--- src/rtl/reg_file_wb_sched_if.sv ---
// Bus bundle between decode, the two result producers and the reg_file write-back
// scheduler. The master drives the requests and the slave (scheduler) drives the responses.
interface reg_file_wb_sched_if #(
  parameter int AW = 5,
  parameter int DW = 32
);
  // Decode issue / hazard check
  logic          iss_valid;
  logic [AW-1:0] iss_rd;
  logic [AW-1:0] PR1;
  logic [AW-1:0] PR2;
  logic          stall;

  // Producer A: in-order pipeline WB stage
  logic          a_valid;
  logic          a_ready;
  logic [AW-1:0] a_wr;
  logic [DW-1:0] a_wd;

  // Producer B: multi-cycle unit
  logic          b_valid;
  logic          b_ready;
  logic [AW-1:0] b_wr;
  logic [DW-1:0] b_wd;

  // reg_file write port
  logic          write;
  logic [AW-1:0] WR;
  logic [DW-1:0] WD;

  modport master (
    output iss_valid, iss_rd, PR1, PR2,
    output a_valid, a_wr, a_wd,
    output b_valid, b_wr, b_wd,
    input  stall, a_ready, b_ready,
    input  write, WR, WD
  );

  modport slave (
    input  iss_valid, iss_rd, PR1, PR2,
    input  a_valid, a_wr, a_wd,
    input  b_valid, b_wr, b_wd,
    output stall, a_ready, b_ready,
    output write, WR, WD
  );
endinterface

--- src/rtl/reg_file_wb_sched.sv ---
// Write-back scheduler for reg_file. It shares one write port between the WB stage (A)
// and the multi-cycle unit (B), and it keeps a pending-result scoreboard that stalls decode.
module reg_file_wb_sched #(
  parameter int AW      = 5,
  parameter int DW      = 32,
  parameter int NREG    = 2 ** AW,
  parameter int MAXWAIT = 3
) (
  input logic               clk,
  input logic               reset,
  reg_file_wb_sched_if.slave bus
);

  localparam int            SW         = $clog2(MAXWAIT + 1);
  localparam logic [SW-1:0] STARVE_MAX = SW'(MAXWAIT);

  logic [SW-1:0]   starve_cnt;
  logic [NREG-1:0] busy;
  logic [NREG-1:0] busy_next;
  logic            b_pri;
  logic            a_grant;
  logic            b_grant;
  logic            a_xfer;
  logic            b_xfer;
  logic            iss_accept;

  // A normally wins. B takes the port once it has been refused MAXWAIT cycles in a row.
  assign b_pri = (starve_cnt == STARVE_MAX);

  // NOTE: every always_comb output gets a default first, so no path can infer a latch.
  always_comb begin
    a_grant = 1'b0;
    b_grant = 1'b0;
    if (reset) begin
      if (b_pri && bus.b_valid) begin
        b_grant = 1'b1;
      end else if (bus.a_valid) begin
        a_grant = 1'b1;
      end else if (bus.b_valid) begin
        b_grant = 1'b1;
      end
    end
  end

  assign bus.a_ready = a_grant;
  assign bus.b_ready = b_grant;
  assign a_xfer      = bus.a_valid && a_grant;
  assign b_xfer      = bus.b_valid && b_grant;

  // Hazard check reads only the registered scoreboard. A result that is being
  // strobed this cycle still counts as pending, because there is no bypass.
  assign bus.stall  = reset && bus.iss_valid &&
                      (busy[bus.PR1] || busy[bus.PR2] || busy[bus.iss_rd]);
  assign iss_accept = bus.iss_valid && !bus.stall;

  // The clear is applied before the set, so a new issue to the register that
  // is retiring on the same edge leaves that register pending.
  always_comb begin
    busy_next = busy;
    if (bus.write) begin
      busy_next[bus.WR] = 1'b0;
    end
    if (iss_accept) begin
      busy_next[bus.iss_rd] = 1'b1;
    end
  end

  // NOTE: sequential state uses non-blocking assignments only, so every flop
  // samples the values from before the edge.
  always_ff @(posedge clk or negedge reset) begin
    if (!reset) begin
      bus.write  <= 1'b0;
      bus.WR     <= '0;
      bus.WD     <= '0;
      // NOTE: the scoreboard is a flop vector, not RAM, and it must be reset.
      // A stale pending bit would deadlock decode.
      busy       <= '0;
      starve_cnt <= '0;
    end else begin
      bus.write <= a_xfer || b_xfer;
      if (a_xfer) begin
        bus.WR <= bus.a_wr;
        bus.WD <= bus.a_wd;
      end else if (b_xfer) begin
        bus.WR <= bus.b_wr;
        bus.WD <= bus.b_wd;
      end

      busy <= busy_next;

      if (!bus.b_valid || b_xfer) begin
        starve_cnt <= '0;
      end else if (starve_cnt != STARVE_MAX) begin
        starve_cnt <= starve_cnt + 1'b1;
      end
    end
  end

  a_one_grant : assert property (@(posedge clk) disable iff (!reset)
    !(bus.a_ready && bus.b_ready));

  a_ready_needs_valid : assert property (@(posedge clk) disable iff (!reset)
    (!bus.a_ready || bus.a_valid) && (!bus.b_ready || bus.b_valid));

endmodule

--- src/flat_wrapper.sv ---
// flat-port wrapper written by rule: the top's interface ports become plain ports
module reg_file_wb_sched_flat 
#(
  parameter int AW      = 5,
  parameter int DW      = 32,
  parameter int NREG    = 2 ** AW,
  parameter int MAXWAIT = 3
)
  (clk, reset, bus_iss_valid, bus_iss_rd, bus_PR1, bus_PR2, bus_a_valid, bus_a_wr, bus_a_wd, bus_b_valid, bus_b_wr, bus_b_wd, bus_stall, bus_a_ready, bus_b_ready, bus_write, bus_WR, bus_WD);
  reg_file_wb_sched_if #(.AW(AW), .DW(DW)) bus_i ();
  input logic clk;
  input logic reset;
  input wire logic [$bits(bus_i.iss_valid)-1:0] bus_iss_valid;
  input wire logic [$bits(bus_i.iss_rd)-1:0] bus_iss_rd;
  input wire logic [$bits(bus_i.PR1)-1:0] bus_PR1;
  input wire logic [$bits(bus_i.PR2)-1:0] bus_PR2;
  input wire logic [$bits(bus_i.a_valid)-1:0] bus_a_valid;
  input wire logic [$bits(bus_i.a_wr)-1:0] bus_a_wr;
  input wire logic [$bits(bus_i.a_wd)-1:0] bus_a_wd;
  input wire logic [$bits(bus_i.b_valid)-1:0] bus_b_valid;
  input wire logic [$bits(bus_i.b_wr)-1:0] bus_b_wr;
  input wire logic [$bits(bus_i.b_wd)-1:0] bus_b_wd;
  output wire logic [$bits(bus_i.stall)-1:0] bus_stall;
  output wire logic [$bits(bus_i.a_ready)-1:0] bus_a_ready;
  output wire logic [$bits(bus_i.b_ready)-1:0] bus_b_ready;
  output wire logic [$bits(bus_i.write)-1:0] bus_write;
  output wire logic [$bits(bus_i.WR)-1:0] bus_WR;
  output wire logic [$bits(bus_i.WD)-1:0] bus_WD;
  assign bus_i.iss_valid = bus_iss_valid;
  assign bus_i.iss_rd = bus_iss_rd;
  assign bus_i.PR1 = bus_PR1;
  assign bus_i.PR2 = bus_PR2;
  assign bus_i.a_valid = bus_a_valid;
  assign bus_i.a_wr = bus_a_wr;
  assign bus_i.a_wd = bus_a_wd;
  assign bus_i.b_valid = bus_b_valid;
  assign bus_i.b_wr = bus_b_wr;
  assign bus_i.b_wd = bus_b_wd;
  assign bus_stall = bus_i.stall;
  assign bus_a_ready = bus_i.a_ready;
  assign bus_b_ready = bus_i.b_ready;
  assign bus_write = bus_i.write;
  assign bus_WR = bus_i.WR;
  assign bus_WD = bus_i.WD;
  reg_file_wb_sched #(.AW(AW), .DW(DW), .NREG(NREG), .MAXWAIT(MAXWAIT)) u_core (.clk(clk), .reset(reset), .bus(bus_i));
endmodule
--- config.mk ---
export PLATFORM = ihp-sg13g2
export DESIGN_NAME = reg_file_wb_sched_flat
export DESIGN_NICKNAME = d
export VERILOG_FILES = /design/src/rtl/reg_file_wb_sched_if.sv /design/src/rtl/reg_file_wb_sched.sv /design/src/flat_wrapper.sv
export SDC_FILE = /design/constraint.sdc
export NUM_CORES = 1
export LEC_CHECK = 0
export ABC_AREA = 1
export BUFFER_PORTS_ARGS = -buffer_cell sg13g2_buf_2
export CORE_UTILIZATION = 55
export CTS_CLUSTER_SIZE = 8
export DETAILED_ROUTE_END_ITERATION = 8
export GPL_ROUTABILITY_DRIVEN = 0
export HOLD_SLACK_MARGIN = 0.08
export PLACE_DENSITY_LB_ADDON = 0.3
export SLEW_MARGIN = 20
export SYNTH_ARGS = -nofsm -noshare
export SYNTH_HDL_FRONTEND = slang
export SYNTH_SLANG_ARGS = --single-unit
--- constraint.sdc ---
create_clock -name clk -period 2.3 [get_ports clk]
set_input_delay 0.345 -clock clk [delete_from_list [all_inputs] [get_ports clk]]
set_output_delay 0.345 -clock clk [all_outputs]
set_load 0.005 [all_outputs]
==> results.yml, run 1 <==
global_route:
  antenna_found_initial: 0
  track_usage: 0.115
  overflow: 0
  grt_pass1_wl_um: 31900
  grt_max_degree: 17
  grt_pass1_vias: 4846
sta:
  fin_crit_sh: 0.819
  max_slew_margin: 0.825
  hold_viol_final: 0
  rsz0062_at_grt: "no"
  worstMarginPinSlew_ns: 0.439
  post-route-min-period_ns: 1.88
  finClkSkew_ns: 0.00505
  setup-tns-final_ns: 0
  drv_fanout: 1
  setup_viol: 0
  fmax_mhz: 531
  drv_slew: 0
clock_tree:
  numCtsBuffers: 17
  clk_transition_reported_paths_ns: 0.03
  cts.sinks: 72
  cts_resized: 0
  clk_path_buf_depth: 2
  root_buffer: "buf_4"
  cts_tree: "done"
  cts_hold_buf: 0
  clock_latency_ns: 0.34
  cts_setup_buffers: 0
  htreeDepth: 4
route:
  viasPerCell: 6.34
  wl_metal4_um: 1660
  dr.first_iter.drc_count: 463
  routed_wl_um: 20800
  drc: 0
  metal2_length_um: 9890
  ant_nets: 0
  dr.pass1.iters: 5
  metal3_length_um: 9210
  vias: 5054
  wl_per_cell_um: 26.1
placed_design:
  dp_hpwl_um: 16900
  io_buffer_count: 134
  placed_area_um2: 9280
  place_inst: 772
logic_synthesis:
  synth.area.top_cells: "dfrbpq_1 43%, nand3_1 11%, nand2_1 10%, o21ai_1 9.5%, nor2_1 5.4%"
  synth_cell_types: 20
  synth.cell_area_um2: 8150
  seq_area_frac_synth: 0.433
  yosysTopAreaCell: "dfrbpq_1"
  synth_cells: 628
  yosysWarnings: 1
  synth_seq_cells: 72
  synth_top_area_share: 0.433
  syn_nets: 722
  avgSynthCellArea_um2: 13.0
power_and_ir_drop:
  sw_frac_of_total: 0.257
  leakagePower_nw: 335
  pwr-share-seq: 0.589
  power_switching_mw: 1.04
  pwr-share-comb: 0.195
  p_clk_frac: 0.217
  ir_drop_mv: 8.74
  powerDensity_nw_per_um2: 416
  intPower_mw: 3.00
floorplan:
  coreArea_um2: 14200
  die_y_um: 157
  ios: 135
  rows: 31
  dieArea_um2: 24600
  die_w_um: 157
  initial_utilization: 0.573
  num_tap_cells: 0
layout:
  final_cell_mix: "134 x buf_2, 116 x nand2_1, 102 x nand3_1, 85 x o21ai_1, 81 x inv_1"
  drive_gt1_frac: 0.205
  fin_util: 0.683
  design_area_um2: 9710
  mostFrequentLayoutCell: "buf_2"
  layout.nets: 885
  area_delta_synth_final_pct: 19.1
  antenna_cells: 0
  stdcell_count: 797
setup_path:
  crit_type: "input pin to output port"
  crit_required_ns: 1.96
  start_kind: "input pin"
  crit_fanout: 8
  critPathArrivalTime_ns: 1.54
  end_kind: "output port"
outcome:
  status: "complete, but fails checks"
  violations: "max-fanout violations"
job:
  cap_violations: 0
hold_path:
  hp-class: "input pin to register"
## registers in the layout, indices dropped and copies added (netlist names)
register / flops
u_core.bus.WD: 32
u_core.busy: 32
u_core.bus.WR: 5
u_core.starve_cnt: 2
u_core.bus.write: 1
## cells in the mapped netlist
cell type / instances
nand2_1: 116
nand3_1: 102
o21ai_1: 85
inv_1: 73
dfrbpq_1: 72
nor2_1: 61
a22oi_1: 37
buf_1: 23
a21oi_1: 12
nand2b_1: 12
buf_2: 7
buf_8: 7
buf_4: 5
inv_2: 4
nor2_2: 4
nand2_2: 3
nor2b_1: 2
inv_4: 1
nand3b_1: 1
nand4_1: 1
## final cells by class
class | instances | area, um2
Fill cell | 738 | 4520
Multi-Input combinational cell | 436 | 3720
Clock buffer | 17 | 392
Inverter | 78 | 437
Sequential cell | 72 | 3530
Clock inverter | 8 | 43.5
Timing Repair Buffer | 186 | 1590
## power by group through the flow
stage	Clock, mW	Combinational (mW)	Sequential [mW]
5_1_grt	0.937	0.878	2.42
4_1_cts	0.886	0.774	2.37
3_3_place_gp	0	0.740	2.38
3_5_place_dp	0	0.767	2.39
6_report	0.876	0.786	2.38
2_1_floorplan	0	0.499	2.28
## critical path: stages
cell and delay [ns]:
buf_2 0.10, buf_1 0.18, nor2_2 0.12, nand2_1 0.05
nand2_1 0.06, nor2_1 0.08, nor2_1 0.04, nor2_1 0.07
nand2_1 0.06, nor2_1 0.06, nand2_1 0.06, nor2b_1 0.07
nand2_2 0.06, nand2_2 0.05, inv_1 0.06, buf_2 0.08
## metal layers
metal   vias up  track usage  part of all wire
Metal1     2463            -                 -
Metal2     2317        0.278              0.48
Metal3      274        0.180              0.44
Metal4        0       0.0135             0.080
Metal5        -            0                 0
## cell families (layout without fill, tap and decap cells)
group                  count (synthesis)  in the layout  share of synthesized area
and+or+nand+nor                      302            302                      0.299
buffers and inverters                120            289                      0.111
DFF                                   72             72                      0.433
AOI/OAI and AO/OA                    134            134                      0.157
## through the flow
step / setup WS (ns) / total power, mW / hold WS (ns)
global route: 0.297 / 4.23 / 0.191
finish: 0.417 / 4.04 / 0.215
global placement: 0.403 / 3.12 / 0.288
detailed placement: 0.317 / 3.16 / 0.292
floorplan: 0.730 / 2.78 / 0.284
CTS: 0.456 / 4.03 / 0.193
## worst paths after layout
kind	startpoint	to	slack [ns]	depth (start not counted)
max	bus_iss_rd[0]	bus_stall	0.42	16
min	bus_b_wd[28]	u_core.bus.WD[28]	0.21	3
max reg2reg	u_core.busy[15]	u_core.busy[20]	0.72	15
min reg2reg	u_core.bus.WD[24]	u_core.bus.WD[24]	0.30	2
max in group asynchronous	reset	u_core.bus.WD[25]	1.10	5
min in group asynchronous	reset	u_core.bus.WD[16]	0.41	2
Power figures use the tool's default switching activity.
==> inputs of run 2 (changes only) <==
--- a/config.mk
+++ b/config.mk
@@ -7,7 +7,7 @@
 export LEC_CHECK = 0
 export ABC_AREA = 1
 export BUFFER_PORTS_ARGS = -buffer_cell sg13g2_buf_2
-export CORE_UTILIZATION = 55
+export CORE_UTILIZATION = 54
 export CTS_CLUSTER_SIZE = 8
 export DETAILED_ROUTE_END_ITERATION = 8
 export GPL_ROUTABILITY_DRIVEN = 0
==> constraint.sdc (replaced) <==
create_clock -name clk -period 1.9 [get_ports clk]
set_input_delay 0.285 -clock clk [delete_from_list [all_inputs] [get_ports clk]]
set_output_delay 0.285 -clock clk [all_outputs]
set_load 0.005 [all_outputs]
==> run 2 against run 1 <==
The run still ends with max-fanout violations unresolved. Power grew 21%. Sequential share of layout area shrank 0.20 points. Register-to-register slack lost 0.21 ns. Critical path type unchanged. Critical endpoint unchanged. Largest power group unchanged.
==> results.yml, run 2 (same netlist as run 1, synthesis figures left out) <==
sta:
  setup_viol: 0
  hold_viol_final: 0
  drv_fanout: 1
  finClkSkew_ns: 0.00491
  fin_crit_sh: 0.910
  max_slew_margin: 0.811
  setup-tns-final_ns: 0
  worstMarginPinSlew_ns: 0.474
  rsz0062_at_grt: "no"
  fmax_mhz: 578
  post-route-min-period_ns: 1.73
  drv_slew: 0
global_route:
  grtUsagemetal2: 0.284
  busiest_layer: "Metal2"
  grt_pass1_wl_um: 31800
  groute.layer.metal4.usage: 0.00294
  antenna_found_initial: 0
  grt_pass1_vias: 4864
  use_metal3: 0.176
  overflow: 0
  track_usage: 0.113
  grt_max_degree: 17
floorplan:
  die_w_um: 158
  die_y_um: 158
  initial_utilization: 0.551
  ios: 135
  coreArea_um2: 14800
  dieArea_um2: 24900
  rows: 32
  num_tap_cells: 0
clock_tree:
  numCtsBuffers: 17
  cts_setup_buffers: 0
  cts_resized: 0
  root_buffer: "buf_4"
  htreeDepth: 4
  cts.sinks: 72
  clock_latency_ns: 0.33
  cts_tree: "done"
  clk_path_buf_depth: 2
  clk_transition_reported_paths_ns: 0.03
  cts_hold_buf: 0
layout:
  drive_gt1_frac: 0.204
  antenna_cells: 0
  largest_registers: "u_core.bus.WD x32, u_core.busy x32, u_core.bus.WR x5"
  final_cell_mix: "135 x buf_2, 116 x nand2_1, 102 x nand3_1, 85 x o21ai_1, 81 x inv_1"
  area_delta_synth_final_pct: 19.8
  nFillCells: 805
  layout.nets: 892
  mostFrequentLayoutCell: "buf_2"
route:
  dr.pass1.iters: 5
  wl_metal4_um: 1400
  wl_per_cell_um: 25.5
  dr.first_iter.drc_count: 360
  metal2_length_um: 9970
  routed_wl_um: 20500
  drc: 0
  metal3_length_um: 9110
  viasPerCell: 6.13
  ant_nets: 0
  vias: 4931
setup_path:
  crit_required_ns: 1.62
  start_kind: "input pin"
  critPathArrivalTime_ns: 1.44
  crit_fanout: 8
  crit_type: "input pin to output port"
  end_kind: "output port"
power_and_ir_drop:
  ir_drop_mv: 13.6
  powerDensity_nw_per_um2: 499
  total_power_mw: 4.87
  leakagePower_nw: 361
hold_path:
  hp-class: "input pin to register"
outcome:
  violations: "max-fanout violations"
  status: "complete, but fails checks"
job:
  cap_violations: 0
placed_design:
  io_buffer_count: 134
  dp_hpwl_um: 16900
run 2: cell types whose count changed in the layout (fill, tap and decap cells not counted), sizes merged:
| cell | before | now |
|---|---|---|
| buf | 203 | 210 |
run 2: worst paths after layout:
kind                              startpoint                   end  slack, ns  cells past startpoint
hold reg to reg            u_core.bus.WD[19]     u_core.bus.WD[19]       0.30                      2
max in group asynchronous              reset       u_core.busy[27]       0.83                      5
setup reg to reg             u_core.busy[11]       u_core.busy[27]       0.51                     14
hold / removal                   bus_b_valid  u_core.starve_cnt[0]       0.15                      3
setup / recovery               bus_iss_rd[1]             bus_stall       0.17                     16
min in group asynchronous              reset     u_core.bus.WD[11]       0.17                      1
run 2: layer usage:
layer	vias to the layer above	part of all wire
Metal3	256	0.44
Metal4	2	0.068
Metal2	2194	0.49
Metal1	2479	-
Metal5	-	0.000098
run 2: where the power goes:
| part | internal, mW | switching [mW] | total (mW) |
|---|---|---|---|
| registers | 2.58 | 0.290 | 2.87 |
| clock network | 0.646 | 0.409 | 1.06 |
| logic | 0.409 | 0.538 | 0.947 |
run 2: critical path, stage by stage:
cell,delay (ns)
buf_2,0.12
nor2_2,0.11
buf_1,0.09
nand2_1,0.03
nand2_1,0.06
nor2_2,0.07
nor2_1,0.04
nor2_1,0.07
nand2_1,0.07
nor2_1,0.07
nand2_1,0.06
nor2b_1,0.08
nand2_2,0.06
nand2_2,0.06
inv_1,0.08
buf_2,0.09
run 2: stage by stage:
stage | setup slack, ns | utilization | hold slack, ns | instances | cell area (um2)
2_1_floorplan | 0.450 | - | 0.284 | 628 | 8150
3_3_place_gp | 0.231 | 0.630 | 0.289 | 779 | 9330
3_5_place_dp | 0.177 | 0.630 | 0.291 | 779 | 9330
4_1_cts | 0.182 | 0.660 | 0.134 | 804 | 9770
5_1_grt | 0.0401 | 0.660 | 0.135 | 804 | 9770
6_report | 0.170 | 0.660 | 0.149 | 804 | 9770
run 2: cell type report:
type                       count  area, um2  share of cell area
multi-input combinational    436       3720               0.381
timing repair buffer         193       1650               0.169
clock buffer                  17        392              0.0401
clock inverter                 8       43.5             0.00446
inverter                      78        437              0.0448
sequential                    72       3530               0.361
